Note: the PDK is modified. The flow below ran on ASAP7 with modified .lib files, in which the cells' delays, pin capacitances and power were randomly rescaled. The results are therefore not those of the original ASAP7. The other PDK files (.lef, .gds, wire RC) are unchanged.

## src/rtl/ps2_pkg.sv

```systemverilog
// Shared constants and types for the PS/2 Set-2 scan-code decoder.
package ps2_pkg;

    localparam logic [7:0] PS2_EXT    = 8'hE0;
    localparam logic [7:0] PS2_BRK    = 8'hF0;
    localparam logic [7:0] PS2_ACK    = 8'hFA;
    localparam logic [7:0] PS2_BAT    = 8'hAA;
    localparam logic [7:0] PS2_ECHO   = 8'hEE;
    localparam logic [7:0] PS2_RESEND = 8'hFE;
    localparam logic [7:0] PS2_ERR0   = 8'h00;
    localparam logic [7:0] PS2_ERR1   = 8'hFF;

    typedef enum logic [1:0] {IDLE, EXT, BRK, EXT_BRK} state_t;

    typedef struct packed {
        logic       ext;
        logic       brk;
        logic [7:0] code;
    } ps2_event_t;

    // Keyboard housekeeping bytes that never start a key event.
    function automatic logic is_filtered(input logic [7:0] b);
        return (b == PS2_ACK) || (b == PS2_BAT) || (b == PS2_ECHO) ||
               (b == PS2_RESEND) || (b == PS2_ERR0) || (b == PS2_ERR1);
    endfunction

endpackage

```

## src/rtl/ps2_event_fifo.sv

```systemverilog
// Show-ahead FIFO; the head output holds its last value while empty.
module ps2_event_fifo #(
    parameter int WIDTH = 10,
    parameter int DEPTH = 4
) (
    input  logic                     clk,
    input  logic                     rst,
    input  logic                     push,
    input  logic [WIDTH-1:0]         push_data,
    input  logic                     pop,
    output logic [WIDTH-1:0]         head_data,
    output logic                     full,
    output logic                     empty,
    output logic [$clog2(DEPTH):0]   count
);
    localparam int AW = $clog2(DEPTH);

    logic [WIDTH-1:0] mem [DEPTH];
    logic [AW-1:0]    wr_ptr;
    logic [AW-1:0]    rd_ptr;
    logic [WIDTH-1:0] held;
    logic             pop_ok;
    logic             push_ok;

    assign empty     = (count == '0);
    assign full      = (count == (AW+1)'(DEPTH));
    assign pop_ok    = pop && !empty;
    assign push_ok   = push && (!full || pop_ok);
    assign head_data = empty ? held : mem[rd_ptr];

    always_ff @(posedge clk) begin
        if (push_ok) begin
            mem[wr_ptr] <= push_data;
        end
    end

    always_ff @(posedge clk) begin
        if (rst) begin
            wr_ptr <= '0;
            rd_ptr <= '0;
            count  <= '0;
            held   <= '0;
        end else begin
            held <= head_data;
            if (push_ok) begin
                wr_ptr <= wr_ptr + 1'b1;
            end
            if (pop_ok) begin
                rd_ptr <= rd_ptr + 1'b1;
            end
            count <= count + (AW+1)'(push_ok) - (AW+1)'(pop_ok);
        end
    end

endmodule

```

## src/rtl/ps2_scancode_decoder.sv

```systemverilog
// Resolves E0/F0 prefix sequences into key events, queues them and tracks the last make code.
//   state   | meaning
//   IDLE    | no prefix pending
//   EXT     | E0 seen
//   BRK     | F0 seen
//   EXT_BRK | E0 and F0 both seen
module ps2_scancode_decoder
    import ps2_pkg::*;
#(
    parameter int FIFO_DEPTH     = 4,
    parameter int TIMEOUT_CYCLES = 500000
) (
    input  logic        clk,
    input  logic        rst,
    input  logic [7:0]  in_data,
    input  logic        in_valid,
    input  logic        out_ready,
    output logic        out_valid,
    output logic [7:0]  out_code,
    output logic        out_brk,
    output logic        out_ext,
    output logic [15:0] last_code,
    output logic        overflow
);
    localparam int CW = $clog2(TIMEOUT_CYCLES + 1);
    localparam int NW = $clog2(FIFO_DEPTH) + 1;

    state_t     state;
    state_t     next_state;
    logic       decode_emit;
    logic       emit;
    ps2_event_t ev;
    ps2_event_t head;
    logic [CW-1:0] timer;
    logic       fifo_full;
    logic       fifo_empty;
    logic [NW-1:0] fifo_count;
    logic       pop;

    always_comb begin
        next_state  = state;
        decode_emit = 1'b0;
        ev          = '{ext: 1'b0, brk: 1'b0, code: in_data};
        case (state)
            IDLE: begin
                if (in_data == PS2_EXT)      next_state = EXT;
                else if (in_data == PS2_BRK) next_state = BRK;
                else if (!is_filtered(in_data)) decode_emit = 1'b1;
            end
            EXT: begin
                if (in_data == PS2_BRK) next_state = EXT_BRK;
                else if (in_data != PS2_EXT) begin
                    decode_emit = 1'b1;
                    ev.ext      = 1'b1;
                    next_state  = IDLE;
                end
            end
            BRK: begin
                if (in_data == PS2_EXT) next_state = EXT_BRK;
                else if (in_data != PS2_BRK) begin
                    decode_emit = 1'b1;
                    ev.brk      = 1'b1;
                    next_state  = IDLE;
                end
            end
            EXT_BRK: begin
                if (in_data != PS2_EXT && in_data != PS2_BRK) begin
                    decode_emit = 1'b1;
                    ev.ext      = 1'b1;
                    ev.brk      = 1'b1;
                    next_state  = IDLE;
                end
            end
            default: next_state = IDLE;
        endcase
    end

    assign emit      = in_valid && decode_emit;
    assign out_valid = (fifo_count != '0);
    assign pop       = !fifo_empty && out_ready;

    ps2_event_fifo #(
        .WIDTH ($bits(ps2_event_t)),
        .DEPTH (FIFO_DEPTH)
    ) u_fifo (
        .clk       (clk),
        .rst       (rst),
        .push      (emit),
        .push_data (ev),
        .pop       (pop),
        .head_data (head),
        .full      (fifo_full),
        .empty     (fifo_empty),
        .count     (fifo_count)
    );

    assign out_code = head.code;
    assign out_brk  = head.brk;
    assign out_ext  = head.ext;

    always_ff @(posedge clk) begin
        if (rst) begin
            state     <= IDLE;
            timer     <= '0;
            last_code <= 16'h0000;
            overflow  <= 1'b0;
        end else begin
            // An arriving byte always wins over a timeout expiring in the same cycle.
            if (in_valid) begin
                state <= next_state;
                timer <= '0;
            end else if (state == IDLE) begin
                timer <= '0;
            end else if (timer == CW'(TIMEOUT_CYCLES - 1)) begin
                state <= IDLE;
                timer <= '0;
            end else begin
                timer <= timer + 1'b1;
            end
            if (emit && !ev.brk) begin
                last_code <= {(ev.ext ? PS2_EXT : 8'h00), ev.code};
            end
            if (emit && fifo_full && !pop) begin
                overflow <= 1'b1;
            end
        end
    end

endmodule

```

## config.mk

```make
export PLATFORM = asap7
export DESIGN_NAME = ps2_scancode_decoder
export DESIGN_NICKNAME = d
export VERILOG_FILES = /design/src/rtl/ps2_pkg.sv /design/src/rtl/ps2_event_fifo.sv /design/src/rtl/ps2_scancode_decoder.sv
export SDC_FILE = /design/constraint.sdc
export NUM_CORES = 1
export LEC_CHECK = 0
export ABC_AREA = 1
export BUFFER_PORTS_ARGS = -buffer_cell BUFx3_ASAP7_75t_R
export CORE_MARGIN = 1
export CORE_UTILIZATION = 59
export CORNER = TC
export CTS_CLUSTER_DIAMETER = 20
export DETAILED_ROUTE_END_ITERATION = 8
export GPL_TIMING_DRIVEN = 0
export HOLD_SLACK_MARGIN = 12.0
export PLACE_DENSITY = 0.79
export SYNTH_ARGS = -nofsm -noshare
export SYNTH_HDL_FRONTEND = slang
export SYNTH_SLANG_ARGS = --single-unit
export TC_NLDM_LIB_FILES = /design/modified/asap7sc7p5t_AO_RVT_TT_nldm_211120.lib /design/modified/asap7sc7p5t_INVBUF_RVT_TT_nldm_220122.lib /design/modified/asap7sc7p5t_OA_RVT_TT_nldm_211120.lib /design/modified/asap7sc7p5t_SIMPLE_RVT_TT_nldm_211120.lib /design/modified/asap7sc7p5t_SEQ_RVT_TT_nldm_220123.lib
```

## constraint.sdc

```tcl
# times in ps, capacitances in fF
create_clock -name clk -period 250 [get_ports clk]
set_input_delay 62.5 -clock clk [delete_from_list [all_inputs] [get_ports clk]]
set_output_delay 62.5 -clock clk [all_outputs]
set_load 0.5 [all_outputs]
```

## asap7_excerpts/config.mk

```make
# From asap7/config.mk (excerpt)
# The design's config.mk overrides what is set with ?=.
export DONT_USE_CELLS          = *x1p*_ASAP7* *xp*_ASAP7*
export DONT_USE_CELLS          += SDF* ICG*
export PLACE_DENSITY ?= 0.60
export MIN_ROUTING_LAYER       ?= M2
export MIN_CLK_ROUTING_LAYER   ?= M4
export MAX_ROUTING_LAYER       ?= M7
```

## asap7_excerpts/tech.lef

```lef
# From asap7/lef/asap7_tech_1x_201209.lef (excerpt)
LAYER M2
  TYPE ROUTING ;
  DIRECTION HORIZONTAL ;
  WIDTH 0.018 ;
  PITCH 0.045 0.036 ;
END M2
LAYER M3
  TYPE ROUTING ;
  DIRECTION VERTICAL ;
  PITCH 0.036 ;
  WIDTH 0.018 ;
END M3
LAYER M4
  TYPE ROUTING ;
  DIRECTION HORIZONTAL ;
  PITCH 0.048 ;
  WIDTH 0.024 ;
END M4
LAYER M5
  TYPE ROUTING ;
  DIRECTION VERTICAL ;
  PITCH 0.048 ;
  WIDTH 0.024 ;
END M5
LAYER M6
  TYPE ROUTING ;
  DIRECTION HORIZONTAL ;
  PITCH 0.064 ;
  WIDTH 0.032 ;
END M6
LAYER M7
  TYPE ROUTING ;
  DIRECTION VERTICAL ;
  PITCH 0.064 ;
  WIDTH 0.032 ;
  TYPE ROUTING ;
  DIRECTION VERTICAL ;
END M7
# From asap7/lef/asap7sc7p5t_28_R_1x_220121a.lef (excerpt)
SITE asap7sc7p5t
  CLASS CORE ;
  SIZE 0.054 BY 0.270 ;
END asap7sc7p5t
```

## asap7_excerpts/setRC.tcl

```tcl
# From asap7/setRC.tcl (excerpt)
# Resistance in kohm and capacitance in fF, per um of wire. Final timing uses extracted values instead.
set_layer_rc -layer M2 -resistance 4.62311E-02 -capacitance 1.84542E-01
set_layer_rc -layer M3 -resistance 3.63251E-02 -capacitance 1.53955E-01
set_layer_rc -layer M4 -resistance 2.03083E-02 -capacitance 1.89434E-01
set_layer_rc -layer M5 -resistance 1.93005E-02 -capacitance 1.71593E-01
set_layer_rc -layer M6 -resistance 1.18619E-02 -capacitance 1.76146E-01
set_layer_rc -layer M7 -resistance 1.25311E-02 -capacitance 1.47030E-01
set_wire_rc -signal -resistance 3.23151E-02 -capacitance 1.73323E-01
set_wire_rc -clock -resistance 5.13971E-02 -capacitance 1.44549E-01
```

## asap7_excerpts/modified/cells.lib

```liberty
/* Modified .lib (not the original ASAP7 values) */
/* Excerpt of the modified library that the flow read. Cells: for some kinds of gate, the type with
   the most total area after synthesis of the first run. Some cells of the worst setup path after
   synthesis of the first run are included. Some of that path's arcs have their delay table, with
   only the index points near the path's slews and loads. Of an arc's conditions, only those that
   set its delay on the path are kept. The other tables are samples, cut to their first index
   points. Units and nominal conditions, the same in each file, are given once. Everything else is
   left out. */
/* /design/modified/asap7sc7p5t_AO_RVT_TT_nldm_211120.lib (modified) */
library (asap7sc7p5t_AO_RVT_TT_nldm_211120) {
  delay_model : table_lookup;
  capacitive_load_unit (1,ff);
  leakage_power_unit : "1pW";
  time_unit : "1ps";
  voltage_unit : "1V";
  input_threshold_pct_fall : 50;
  input_threshold_pct_rise : 50;
  nom_voltage : 0.7;
  output_threshold_pct_fall : 50;
  output_threshold_pct_rise : 50;
  slew_lower_threshold_pct_fall : 10;
  slew_lower_threshold_pct_rise : 10;
  slew_upper_threshold_pct_fall : 90;
  slew_upper_threshold_pct_rise : 90;
  lu_table_template (delay_template_7x7_x1) {
    variable_1 : input_net_transition;
    variable_2 : total_output_net_capacitance;
  }
  cell (AO21x1_ASAP7_75t_R) {
    area : 0.08748;
    leakage_power () {
      value : 184.426;
    }
    pin (Y) {
      direction : output;
      function : "(A1 * A2) + (B)";
      timing () {
        related_pin : "A1";
        timing_sense : positive_unate;
        timing_type : combinational;
        cell_rise (delay_template_7x7_x1) {
          index_1 ("5, 10");
          index_2 ("0.72, 1.44, 2.88");
          values ( \
            "12.4531, 14.8973, 19.3387", \
            "13.2806, 15.7236, 20.1609" \
          );
        }
      }
    }
    pin (A1) {
      direction : input;
      capacitance : 0.600507;
    }
    pin (A2) {
      direction : input;
      capacitance : 0.615622;
    }
    pin (B) {
      direction : input;
      capacitance : 0.616396;
    }
  }
}
/* /design/modified/asap7sc7p5t_INVBUF_RVT_TT_nldm_220122.lib (modified) */
library (asap7sc7p5t_INVBUF_RVT_TT_nldm_211120) {
  lu_table_template (delay_template_7x7_x1) {
    variable_1 : input_net_transition;
    variable_2 : total_output_net_capacitance;
  }
  cell (BUFx2_ASAP7_75t_R) {
    area : 0.0729;
    leakage_power () {
      value : 207.368;
    }
    pin (Y) {
      direction : output;
      function : "A";
      timing () {
        related_pin : "A";
        timing_sense : positive_unate;
        timing_type : combinational;
        cell_fall (delay_template_7x7_x1) {
          index_1 ("5, 10");
          index_2 ("2.88, 5.76");
          values ( \
            "11.8347, 14.7293", \
            "12.7736, 15.6685" \
          );
        }
      }
    }
    pin (A) {
      direction : input;
      capacitance : 0.518251;
    }
  }
  cell (INVx1_ASAP7_75t_R) {
    area : 0.04374;
    leakage_power () {
      value : 101.806;
    }
    pin (Y) {
      direction : output;
      function : "!A";
      timing () {
        related_pin : "A";
        timing_sense : negative_unate;
        timing_type : combinational;
        cell_fall (delay_template_7x7_x1) {
          index_1 ("10, 20");
          index_2 ("1.44, 2.88");
          values ( \
            "7.6197, 11.1276", \
            "10.0307, 13.8013" \
          );
        }
      }
    }
    pin (A) {
      direction : input;
      capacitance : 0.570334;
    }
  }
}
/* /design/modified/asap7sc7p5t_OA_RVT_TT_nldm_211120.lib (modified) */
library (asap7sc7p5t_OA_RVT_TT_nldm_211120) {
  lu_table_template (delay_template_7x7_x1) {
    variable_1 : input_net_transition;
    variable_2 : total_output_net_capacitance;
  }
  power_lut_template (power_template_7x7_x1) {
    variable_1 : input_transition_time;
    variable_2 : total_output_net_capacitance;
  }
  cell (OAI21x1_ASAP7_75t_R) {
    area : 0.11664;
    leakage_power () {
      value : 302.584;
    }
    pin (Y) {
      direction : output;
      function : "(!A1 * !A2) + (!B)";
      timing () {
        related_pin : "A2";
        timing_sense : negative_unate;
        timing_type : combinational;
        cell_rise (delay_template_7x7_x1) {
          index_1 ("10, 20, 40");
          index_2 ("1.44, 2.88, 5.76");
          values ( \
            "9.15699, 12.7154, 19.7615", \
            "10.8415, 14.3993, 21.4516", \
            "13.4895, 17.5822, 24.8187" \
          );
        }
      }
      internal_power () {
        related_pin : "B";
        when : "(!A1 * A2)";
        rise_power (power_template_7x7_x1) {
          index_1 ("5, 10");
          index_2 ("0.72, 1.44, 2.88");
          values ( \
            "0.319615, 0.323048, 0.328564", \
            "0.310305, 0.316522, 0.318782" \
          );
        }
      }
    }
    pin (A1) {
      direction : input;
      capacitance : 1.00116;
    }
    pin (A2) {
      direction : input;
      capacitance : 0.857247;
    }
    pin (B) {
      direction : input;
      capacitance : 1.12562;
    }
  }
}
/* /design/modified/asap7sc7p5t_SIMPLE_RVT_TT_nldm_211120.lib (modified) */
library (asap7sc7p5t_SIMPLE_RVT_TT_nldm_211120) {
  lu_table_template (delay_template_7x7_x1) {
    variable_1 : input_net_transition;
    variable_2 : total_output_net_capacitance;
  }
  power_lut_template (power_template_7x7_x1) {
    variable_1 : input_transition_time;
    variable_2 : total_output_net_capacitance;
  }
  cell (AND3x1_ASAP7_75t_R) {
    area : 0.08748;
    leakage_power () {
      value : 149.125;
    }
    pin (Y) {
      direction : output;
      function : "(A * B * C)";
      timing () {
        related_pin : "A";
        timing_sense : positive_unate;
        timing_type : combinational;
        cell_rise (delay_template_7x7_x1) {
          index_1 ("5, 10");
          index_2 ("0.72, 1.44");
          values ( \
            "15.7703, 18.4936", \
            "16.7033, 19.4607" \
          );
        }
      }
    }
    pin (A) {
      direction : input;
      capacitance : 0.672321;
    }
    pin (B) {
      direction : input;
      capacitance : 0.630437;
    }
    pin (C) {
      direction : input;
      capacitance : 0.629611;
    }
  }
  cell (FAx1_ASAP7_75t_R) {
    area : 0.20412;
    leakage_power () {
      value : 231.286;
    }
    pin (CON) {
      direction : output;
      function : "(!A * !B) + (!A * !CI) + (!B * !CI)";
      timing () {
        related_pin : "CI";
        timing_sense : negative_unate;
        timing_type : combinational;
        when : "(!A * B)";
        cell_rise (delay_template_7x7_x1) {
          index_1 ("10, 20");
          index_2 ("0.72, 1.44");
          values ( \
            "11.2405, 14.4915", \
            "12.9306, 16.2304" \
          );
        }
      }
    }
    pin (SN) {
      direction : output;
      function : "(A * B * !CI) + (A * !B * CI) + (!A * B * CI) + (!A * !B * !CI)";
    }
    pin (A) {
      direction : input;
      capacitance : 1.97312;
    }
    pin (B) {
      direction : input;
      capacitance : 2.15645;
    }
    pin (CI) {
      direction : input;
      capacitance : 1.61402;
    }
  }
  cell (NAND2x1_ASAP7_75t_R) {
    area : 0.08748;
    leakage_power () {
      value : 177.909;
    }
    pin (Y) {
      direction : output;
      function : "(!A) + (!B)";
      internal_power () {
        related_pin : "B";
        rise_power (power_template_7x7_x1) {
          index_1 ("5, 10, 20");
          index_2 ("0.72, 1.44, 2.88");
          values ( \
            "0.178383, 0.185479, 0.191227", \
            "0.171366, 0.176925, 0.183356", \
            "0.164423, 0.168653, 0.175061" \
          );
        }
      }
    }
    pin (A) {
      direction : input;
      capacitance : 0.782245;
    }
    pin (B) {
      direction : input;
      capacitance : 0.782361;
    }
  }
  cell (NAND3x2_ASAP7_75t_R) {
    area : 0.2916;
    pin (Y) {
      direction : output;
      function : "(!A) + (!B) + (!C)";
      timing () {
        related_pin : "B";
        timing_sense : negative_unate;
        timing_type : combinational;
        cell_rise (delay_template_7x7_x1) {
          index_1 ("5, 10, 20, 40");
          index_2 ("11.52, 23.04, 46.08");
          values ( \
            "17.2478, 29.2482, 53.1825", \
            "18.1729, 30.1495, 54.0816", \
            "20.0082, 32.0444, 56.0139", \
            "23.8961, 35.9037, 59.8447" \
          );
        }
      }
    }
    pin (A) {
      direction : input;
      capacitance : 2.08863;
    }
    pin (B) {
      direction : input;
      capacitance : 2.04165;
    }
    pin (C) {
      direction : input;
      capacitance : 1.88389;
    }
  }
  cell (NOR2x1_ASAP7_75t_R) {
    area : 0.08748;
    leakage_power () {
      value : 118.17;
    }
    pin (Y) {
      direction : output;
      function : "(!A * !B)";
      timing () {
        related_pin : "A";
        timing_sense : negative_unate;
        timing_type : combinational;
        cell_fall (delay_template_7x7_x1) {
          index_1 ("20, 40");
          index_2 ("1.44, 2.88");
          values ( \
            "8.87047, 11.5005", \
            "11.8745, 15.1551" \
          );
        }
      }
    }
    pin (A) {
      direction : input;
      capacitance : 1.20163;
    }
    pin (B) {
      direction : input;
      capacitance : 1.22062;
    }
  }
  cell (OR2x2_ASAP7_75t_R) {
    area : 0.08748;
    pin (Y) {
      direction : output;
      function : "(A) + (B)";
      timing () {
        related_pin : "A";
        timing_sense : positive_unate;
        timing_type : combinational;
        cell_rise (delay_template_7x7_x1) {
          index_1 ("10, 20, 40, 80");
          index_2 ("1.44, 2.88, 5.76");
          values ( \
            "18.8344, 21.9846, 27.596", \
            "21.9639, 25.0734, 30.6825", \
            "27.4532, 30.5978, 36.2166", \
            "35.0101, 38.2631, 43.9317" \
          );
        }
      }
    }
    pin (A) {
      direction : input;
      capacitance : 0.400306;
    }
    pin (B) {
      direction : input;
      capacitance : 0.411404;
    }
  }
  cell (OR4x1_ASAP7_75t_R) {
    area : 0.10206;
    leakage_power () {
      value : 143.011;
    }
    pin (Y) {
      direction : output;
      function : "(A) + (B) + (C) + (D)";
    }
    pin (A) {
      direction : input;
      capacitance : 0.470978;
    }
    pin (B) {
      direction : input;
      capacitance : 0.435965;
    }
    pin (C) {
      direction : input;
      capacitance : 0.432744;
    }
    pin (D) {
      direction : input;
      capacitance : 0.448113;
    }
  }
  cell (TIELOx1_ASAP7_75t_R) {
    area : 0.04374;
    leakage_power () {
      value : 1.97015;
    }
    pin (L) {
      direction : output;
      function : "0";
    }
  }
  cell (XOR2x2_ASAP7_75t_R) {
    area : 0.16038;
    leakage_power () {
      value : 260.832;
    }
    pin (Y) {
      direction : output;
      function : "(A * !B) + (!A * B)";
      timing () {
        related_pin : "A";
        timing_sense : positive_unate;
        timing_type : combinational;
        when : "!B";
        cell_rise (delay_template_7x7_x1) {
          index_1 ("5, 10, 20");
          index_2 ("1.44, 2.88");
          values ( \
            "17.47, 20.4328", \
            "18.3848, 21.3456", \
            "20.0812, 23.0282" \
          );
        }
      }
    }
    pin (A) {
      direction : input;
      capacitance : 0.828753;
    }
    pin (B) {
      direction : input;
      capacitance : 0.874828;
    }
  }
}
/* /design/modified/asap7sc7p5t_SEQ_RVT_TT_nldm_220123.lib (modified) */
library (asap7sc7p5t_SEQ_RVT_TT_nldm_220123) {
  lu_table_template (delay_template_7x7) {
    variable_1 : input_net_transition;
    variable_2 : total_output_net_capacitance;
  }
  power_lut_template (passive_power_template_7x1) {
    variable_1 : input_transition_time;
  }
  cell (DFFHQNx1_ASAP7_75t_R) {
    area : 0.2916;
    leakage_power () {
      value : 365.282;
    }
    pin (QN) {
      direction : output;
      function : "IQN";
      timing () {
        related_pin : "CLK";
        timing_sense : non_unate;
        timing_type : rising_edge;
        cell_rise (delay_template_7x7) {
          index_1 ("5, 10");
          index_2 ("0.72, 1.44, 2.88");
          values ( \
            "29.0691, 32.0903, 37.0108", \
            "30.139, 33.1636, 38.0852" \
          );
        }
      }
    }
    pin (CLK) {
      direction : input;
      capacitance : 0.52221;
      internal_power () {
        when : "(!D * !QN)";
        fall_power (passive_power_template_7x1) {
          index_1 ("5, 10, 20");
          values ( \
            "0.350041, 0.347947, 0.344349" \
          );
        }
      }
    }
    pin (D) {
      direction : input;
      capacitance : 0.614704;
    }
    ff (IQN,IQNN) {
      clocked_on : "CLK";
      next_state : "!D";
    }
  }
}
```

(results with the modified .lib)
==> Yosys cells after proc, flatten, opt, wreduce, memory -nomap -nowiden <==
Memory sizes are Yosys's and may differ from the RTL's. A register that Yosys moved wholly into a read port is not among the register bits.
Cells that the tools add are included.
{ "classes": {"multipliers": 0, "n_mux": 29, "n_eq_ne": 19, "div": 0, "add_sub_neg": 5, "shifts": 0, "n_reduce_logical": 25, "n_lt_le_gt_ge": 0, "n_bitwise": 0} }
{ "op_table": {"columns": ["operator", "count"], "rows": [
  ["$eq 8x8->1 const B", 7],
  ["$mux 2", 13],
  ["$add 19x1->19 const B", 1],
  ["$eq 19x19->1 const B", 1],
  ["$ne 8x8->1 const B", 2],
  ["$mux 1", 10],
  ["$mux 10", 1],
  ["$logic_and 1x1->1", 8],
  ["$logic_not 8->1", 1],
  ["$mux 8", 1],
  ["$ne 4x4->1 const B", 2],
  ["$pmux 2 s4", 1],
  ["$logic_or 1x1->1", 6],
  ["$ne 3x3->1 const B", 2],
  ["$reduce_and 6->1", 1],
  ["$add 2x1->2 const B", 2],
  ["$eq 2x2->1 const B", 2],
  ["$logic_not 1->1", 4],
  ["$pmux 1 s2", 2],
  ["$pmux 1 s4", 1],
  ["$reduce_or 4->1", 1],
  ["$add 3x1->3", 1],
  ["$eq 3x3->1 const B", 1],
  ["$logic_not 3->1", 1],
  ["other kinds (6)", 6]
]} }
{ "word_totals": {"reg_bits": 55, "n_memories": 1, "in_bits": 12, "latch_bits": 0, "mem_bits_rw": 40, "output_inout_bits": 28, "rom_bits": 0, "elab_cells": 87} }
{ "memory_table": {"columns": ["memory", "words", "width", "read_ports", "rd_ports_with_merged_regs", "write_ports", "line", "source"], "rows": [
  ["u_fifo.mem", 4, 10, 1, 1, 1, "ps2_event_fifo.sv:18", "logic [WIDTH-1:0] mem [DEPTH];"]
]} }

==> Logic depth before layout (Yosys ltp) <==
Gate-level depths: netlist of the first run.
{ "logic_depth": {"word_depth": 14, "ltp_mapped": 12} }

==> By module <==
From an unflattened synthesis of the first run, not the netlist that was laid out.
{ "unflattened": {"cells_unflattened": 609, "hier_area_um2": 73.906} }
{ "by_module_without_submodules": {"columns": ["module", "area_each_um2", "seq_area_each_um2", "instances", "cells_per_inst"], "rows": [
  ["ps2_event_fifo", 43.215, 17.204, 1, 341],
  ["ps2_scancode_decoder", 30.691, 9.040, 1, 268]
]} }

==> Worst setup path after synthesis of the first run <==
OpenSTA, ideal clock, no wires.
{ "synth_timing": {"path_kind": "input-to-reg", "startpoint": "in in_data[0]", "endpoint": "reg u_fifo.count[2]", "setup_ps": 11.0, "required_ps": 239.0, "t_arrival_ps": 201.2, "slack_ps": 37.8, "stages": 10, "path_cell_list": "BUFx2 -> INVx2 -> NAND3x1 -> OAI21x1 -> INVx1 -> NAND3x2 -> NOR2x1 -> FAx1 -> OR2x2 -> AND3x1"} }
{ "synth_between": {"elab_chain_len": 14, "elab_cells_between_ends": 29, "classes_between": "2 x add/sub; 9 x eq/ne; 9 x mux; 9 x reduce/logical"} }
{ "synth_lines": {"columns": ["element", "line", "source"], "rows": [
  ["from (decl)", "ps2_scancode_decoder.sv:15", "input logic [7:0] in_data,"],
  ["$eq 8x8->1", "ps2_pkg.sv:23", "return (b == PS2_ACK) || (b == PS2_BAT) || (b == PS2_ECHO) ||"],
  ["$logic_or 1x1->1 (3 in a row)", "ps2_pkg.sv:23", null],
  ["$logic_or 1x1->1 (2 in a row)", "ps2_pkg.sv:24", "(b == PS2_RESEND) || (b == PS2_ERR0) || (b == PS2_ERR1);"],
  ["$mux 1", "ps2_scancode_decoder.sv:48", "else if (!is_filtered(in_data)) decode_emit = 1'b1;"],
  ["$mux 1", "ps2_scancode_decoder.sv:47", "else if (in_data == PS2_BRK) next_state = BRK;"],
  ["$mux 1", "ps2_scancode_decoder.sv:46", "if (in_data == PS2_EXT) next_state = EXT;"],
  ["$pmux 1 s4 *", "ps2_scancode_decoder.sv:44", "case (state)"],
  ["$logic_and 1x1->1 *", "ps2_scancode_decoder.sv:78", "assign emit = in_valid && decode_emit;"],
  ["$logic_and 1x1->1 *", "ps2_event_fifo.sv:28", "assign push_ok = push && (!full || pop_ok);"],
  ["$add 3x1->3 *", "ps2_event_fifo.sv:51", "count <= count + (AW+1)'(push_ok) - (AW+1)'(pop_ok);"],
  ["$sub 3x1->3 *", "ps2_event_fifo.sv:51", null],
  ["to (signal assigned)", "ps2_event_fifo.sv:51", null],
  ["to (decl)", "ps2_event_fifo.sv:14", "output logic [$clog2(DEPTH):0] count"]
]} }
Every way passes the cells marked *; elsewhere a longest branch is shown, timed or not.
A chain may end at the register's enable or synchronous reset.

==> Use of the excerpt's cells after synthesis of the first run <==
{ "synth_cell_usage": {"columns": ["cell_type", "count", "area_um2"], "rows": [
  ["DFFHQNx1", 90, 26.244],
  ["NAND2x1", 117, 10.235],
  ["OAI21x1", 41, 4.782],
  ["AO21x1", 54, 4.724],
  ["NOR2x1", 53, 4.636],
  ["INVx1", 85, 3.718],
  ["BUFx2", 21, 1.531],
  ["AND3x1", 15, 1.312],
  ["NAND3x2", 2, 0.583],
  ["XOR2x2", 2, 0.321],
  ["FAx1", 1, 0.204],
  ["OR4x1", 1, 0.102],
  ["OR2x2", 1, 0.087],
  ["TIELOx1", 1, 0.044],
  ["types not in the excerpt (13)", 109, 14.624],
  ["total", 593, 73.148]
]} }

==> Cell delays on the worst setup path before layout of the first run <==
OpenSTA, ideal clock, no wires.
{ "synth_path_start": {"path_kind": "input-to-reg", "port_arrival_ps": 62.5} }
{ "synth_arcs": {"columns": ["cell_type", "arc", "edges", "input_transition_ps", "output_load_fF", "cell_delay_ps", "t_out_ps"], "rows": [
  ["BUFx2", "A -> Y", "fall -> fall", 0.0, 5.41, 13.4, 75.9],
  ["INVx2", "A -> Y", "fall -> rise", 12.4, 3.42, 9.9, 85.8],
  ["NAND3x1", "B -> Y", "rise -> fall", 13.2, 2.64, 8.3, 94.1],
  ["OAI21x1", "A2 -> Y", "fall -> rise", 11.4, 1.80, 10.3, 104.4],
  ["INVx1", "A -> Y", "rise -> fall", 14.8, 1.96, 10.1, 114.5],
  ["NAND3x2", "B -> Y", "fall -> rise", 12.3, 13.35, 20.5, 135.0],
  ["NOR2x1", "A -> Y", "rise -> fall", 38.3, 2.82, 14.7, 149.7],
  ["FAx1", "CI -> CON", "fall -> rise", 16.1, 1.17, 14.3, 164.0],
  ["OR2x2", "A -> Y", "rise -> rise", 23.9, 0.67, 21.4, 185.4],
  ["AND3x1", "A -> Y", "rise -> rise", 7.5, 0.61, 15.8, 201.2]
]} }
{ "synth_path_end": {"t_arrival_ps": 201.2, "required_ps": 239.0, "slack_ps": 37.8} }

(results with the modified .lib)
==> results of run 1 <==
[cell type report]
type | instances | area (um^2) | area share (%)
buffer | 36 | 3.222 | 4.068
multi-input combinational | 377 | 39.67 | 50.09
timing repair buffer | 25 | 2.187 | 2.761
clock buffer | 10 | 1.021 | 1.289
tap | 80 | 2.333 | 2.946
inverter | 89 | 3.966 | 5.007
clock inverter | 5 | 0.3353 | 0.4234
sequential | 90 | 26.24 | 33.14
tie | 5 | 0.2187 | 0.2761
[metrics by stage]
stage | cells | utilization (%) | hold WS, ps | worst slack, ps
floorplan | 597 | - | 29.80 | 37.78
global placement | 702 | 65.11 | 30.50 | 22.33
detailed placement | 702 | 65.11 | 30.80 | 19.22
CTS | 717 | 66.24 | 30.73 | 21.13
global route | 717 | 66.24 | 31.74 | 13.18
finish | 717 | 66.24 | 30.42 | 21.11
[per-layer routing]
| layer | global-route usage (%) | vias up | wire length [um] |
|---|---|---|---|
| M7 | 0 | - | 0 |
| M6 | 0 | 0 | 0 |
| M5 | 2.842 | 0 | 28 |
| M4 | 2.373 | 23 | 71 |
| M3 | 16.45 | 142 | 555 |
| M2 | 20.06 | 2347 | 504 |
| M1 | - | 1893 | - |
[worst max-delay path: cells and delay by family (launching register included)]
family,cells,cell delay (ps)
and+or+nand+nor,1,6
buffers and inverters,2,35
AOI/OAI and AO/OA,3,55
DFF,1,35
[state kept, by name, summed over array words and instances (netlist names), named ones only]
| name | count |
|---|---|
| u_fifo.mem | 40 |
| u_fifo.held | 10 |
| overflow | 1 |
| u_fifo.count | 3 |
| last_code | 9 |
| state | 2 |
| u_fifo.wr_ptr | 2 |
| u_fifo.rd_ptr | 2 |
| timer | 19 |
[cell usage in the layout (no fill, tap or decap), types with 2 or more instances in the layout]
master,count
XOR2x2,2
BUFx2,21
NOR2x2,4
NAND2x1,117
INVx1,85
TIELOx1,5
DFFHQNx1,90
OAI21x1,41
AND3x1,15
OA21x2,3
BUFx3,31
BUFx6f,4
AND2x2,12
INVx2,6
AOI21x1,6
INVx3,2
NAND2x2,21
NAND3x1,39
BUFx4,10
NOR3x1,4
BUFx4f,5
NAND3x2,2
NOR2x1,53
AO21x1,54
[power breakdown]
| part | switching [uW] | total [uW] | internal (uW) |
|---|---|---|---|
| logic | 260 | 461 | 201 |
| registers | 66.9 | 443 | 376 |
| clock network | 149 | 208 | 58.4 |
| total | 476 | 1110 | 636 |
[logic make-up (layout without fill, tap and decap cells)]
| logic type | count (synthesis) | after routing | share of synthesized area [%] |
|---|---|---|---|
| simple gates | 270 | 270 | 39.15 |
| buf+inv | 125 | 165 | 9.827 |
| compound gates | 104 | 104 | 14.37 |
| flops | 90 | 90 | 35.88 |
| xor+xnor | 2 | 2 | 0.4385 |
| fa+ha+maj | 1 | 1 | 0.2791 |
| other cells | 1 | 5 | 0.05980 |
[final timing paths]
kind	cells past startpoint	end	slack, ps	start
setup / recovery	6	out_code[6]	21	flip-flop
hold / removal	1	u_fifo.mem[0][0]	30	u_fifo.mem[0][0]
setup reg to reg	7	u_fifo.count[2]	49	u_fifo.count[1]
hold reg to reg	1	u_fifo.mem[0][0]	30	u_fifo.mem[0][0]
==> out/metrics.cfg, run 1 <==
[status]
status=finished, final reports clean

[critical_path]
crit_required_ps=188
crit_slowest_cell=DFFHQNx1
cp_slowest_stage_delay_ps=35
path_max_fanout=10
path_cells=INVx1, AO21x1, AO21x1, NAND2x1, AO21x1, BUFx3
start_kind=flip-flop
cp_common_cell=AO21x1
crit_arrival_ps=166
path_class=reg2out
end_kind=output pin

[worst_hold_path]
hold_path.class=reg2reg

[clock_tree]
clk_pin_slew_ps=15
clockRootBuffer=BUFx4
cts_setup_buffers=0
cts_resized=0
cts_buffers=9
clk_path_buf_depth=2
cts_max_level=3
worstSkewPairLatency_ps=34
cts_tree=built
ctsHoldBuffers=0
cts_sinks=90

[global_route]
gr-total-overflow=0
grt_max_degree=14
grt_use_total_pct=8.537
grt_pass1_wl_mm=1.942
first_global_vias=4346

[synthesis]
ys.flop_type=DFFHQNx1
synth.distinct_cells=27
async_flop_share_pct=0
synth_top_area_share_pct=35.88
ys_warn_count=1
yosysMostFrequentCell=NAND2x1
ys_seq_elements=90
ys_seq_area_share_pct=35.88
syn_area_um2=73.15
yosysTopAreaCell=DFFHQNx1
syn_inst=593
synth_common_cells=117 x NAND2x1, 90 x DFFHQNx1, 85 x INVx1
synth_area_leaders=DFFHQNx1 36%, NAND2x1 14%, NAND3x1 8.6%
synth_area_per_cell_um2=0.1234

[die]
rows=40
start_util_pct=61.18
chipHeight_um=13.13
die_w_um=13.13
fp.coreArea_um2=119.6
die_area_um2=172.5
ios=40

[timing]
hold_viol=0
setup_viol=0
slew_headroom_pct=82.05
tightestPinTransition_ps=57.45
max_freq_mhz=4369
period_share_pct=91.55
rsz0062_at_grt=no
skew_ps=2.226
drv_slew=0
fin_crit_ps=228.9
fin_tns_setup_ps=0

[flow_run]
maxCapViolCount=0

[finish]
drive_gt1_share_pct=19.62
final_cell_area_um2=79.20
final.fill_count=653
nNetsFinal=646
num_antenna_cells=0
areaGrowthSynthToFinish_pct=8.272

[power]
p_leak_uw=0.1099
ir_worst_vdd_mv=9.408
total_power_uw=1112
power_density_mw_per_mm2=14040

[drt]
wire_per_inst_um=1.616
drc=0
drt_iter0_markers=57
avgViaCountPerCell=6.144
dr.pass1.iters=4
drt-total-wl_mm=1.159
postRouteAntennaNets=0
via_count=4405

[place]
place_area_um2=77.84
gp_congestion=0.5506
dp_hpwl_um=877.8
io_buffer_count=25

Note: power is estimated with default switching activity, not from simulation.
==> run 2: changes to the inputs <==
CORE_UTILIZATION = 60   (was 59)
PLACE_DENSITY = 0.8   (was 0.79)
(results with the modified .lib)
==> run 2 against run 1 <==
Via count is 1.1% higher. Critical path depth stayed put. Worst setup slack worse by 0.84 ps. Non-clock buffer count stayed put. Critical endpoint unchanged. Design area is 0.18% higher. Highest routed layer unchanged. Die area is 1.4% lower. Final cell count is 0.14% higher. Routed wire length is 0.95% lower. Register-to-register slack worse by 4 ps. Count of clock-buffer cells in the layout is 2 higher.
==> out/metrics.cfg, run 2 (synthesis gave the netlist of run 1 again) <==
[critical_path]
path_max_fanout=10
path_class=reg2out
end_kind=output pin
crit_family=compound AO/OA/AOI/OAI gates
cp_num_buf_inv=2
cp_num_cells=6
crit_slowest_cell=DFFHQNx1
path_cells=INVx1, AO21x1, AO21x1, NAND2x1, AO21x1, BUFx3
cp_common_cell=AO21x1
start_kind=flip-flop
crit_required_ps=188
cp_slowest_stage_delay_ps=36
crit_arrival_ps=167
r2r_cells=7

[timing]
setup_viol=0
period_share_pct=91.89
setup_ws_ps=20.27
fin_worst_hold_slack_ps=30.45
fin_crit_ps=229.7
rsz0062_at_grt=no
skew_ps=2.696
slew_headroom_pct=82.22
hold_viol=0
max_freq_mhz=4353
fin_tns_setup_ps=0
drv_slew=0
tightestPinTransition_ps=56.90

[global_route]
grt_pass1_wl_mm=1.908
gr-total-overflow=0
use_m3_pct=17.70
first_global_vias=4370
grt_use_total_pct=8.762
grt.busiest_layer=M2
m2_usage_pct=19.96
grt_max_degree=14
use_m4_pct=2.167

[finish]
largest-register=u_fifo.mem
drive_gt1_share_pct=19.75
areaGrowthSynthToFinish_pct=8.471
final.fill_count=626
mostFrequentLayoutCells=117 x NAND2x1, 90 x DFFHQNx1, 85 x INVx1, 54 x AO21x1, 53 x NOR2x1
largest_reg_flops=40
num_antenna_cells=0
top_regs=u_fifo.mem (40), timer (19), u_fifo.held (10)
nNetsFinal=646
final_cell_area_um2=79.34
final_common_cell=NAND2x1

[clock_tree]
clockRootBuffer=BUFx4
cts_max_level=3
worstSkewPairLatency_ps=35
cts_resized=0
cts_buffers=9
clk_pin_slew_ps=15
cts_setup_buffers=0
ctsHoldBuffers=0
cts_tree=built
clk_path_buf_depth=2
cts_sinks=90

[place]
io_buffer_count=25
dp_slack_ps=18.88
dp_hpwl_um=875.5
gp_congestion=0.5452
place_area_um2=77.84

[drt]
dr.pass1.iters=4
wire_per_inst_um=1.599
route.m4.wl_um=80
m2Wirelength_um=465
via_count=4452
drt_iter0_markers=56
wl_m3_um=565
drc=0
drt-total-wl_mm=1.148
postRouteAntennaNets=0
avgViaCountPerCell=6.201

[worst_hold_path]
hold_path.class=reg2reg
whs_path_depth=1

[die]
chipHeight_um=13.04
start_util_pct=61.79
fp.coreArea_um2=118.4
ios=40
rows=40
die_area_um2=170.1
die_w_um=13.04

[power]
total_power_uw=1120
ir_worst_vdd_mv=9.924
power_density_mw_per_mm2=14110
p_leak_uw=0.1102

[status]
status=finished, final reports clean

[flow_run]
maxCapViolCount=0

[run 2: cell types whose count changed in the layout (fill, tap and decap cells not counted), sizes merged]
cell and change:
INV -1, BUF +2
[run 2: routing by layer]
metal / up-vias / part of all wire (%)
M2: 2367 / 41
M3: 160 / 49
M5: 0 / 3.1
M1: 1894 / -
M7: - / 0
M4: 31 / 7.0
M6: 0 / 0
[run 2: report_power, final]
group          switching [uW]  internal, uW  leakage, uW
combinational             259           201       0.0754
clock                     148          68.1      0.00274
sequential               67.9           376       0.0321
[run 2: cell type report]
cell class              count  area (um^2)  area share (%)
flip-flops and latches     90        26.24           33.08
plain buffers              36        3.222           4.061
inverters                  89        3.966           4.998
repair buffers             25        2.187           2.756
clock inverters             4       0.2770          0.3491
well taps                  80        2.333           2.940
clock buffers              12        1.225           1.544
tie cells                   5       0.2187          0.2756
multi-input cells         377        39.67           50.00
[run 2: path summary, 6_finish.rpt]
path         slack [ps]          endpoint        startpoint
max reg2reg          45   u_fifo.count[2]   u_fifo.count[1]
min                  30  u_fifo.mem[1][5]  u_fifo.mem[1][5]
min reg2reg          30  u_fifo.mem[1][5]  u_fifo.mem[1][5]
max                  20       out_code[6]         flip-flop
[run 2: metrics by stage]
| step | std cells | utilization [%] |
|---|---|---|
| final | 718 | 67.02 |
| after global routing | 718 | 67.02 |
| after CTS | 718 | 67.02 |
| after detailed placement | 702 | 65.75 |
| after global placement | 702 | 65.75 |
| after floorplan | 597 | - |
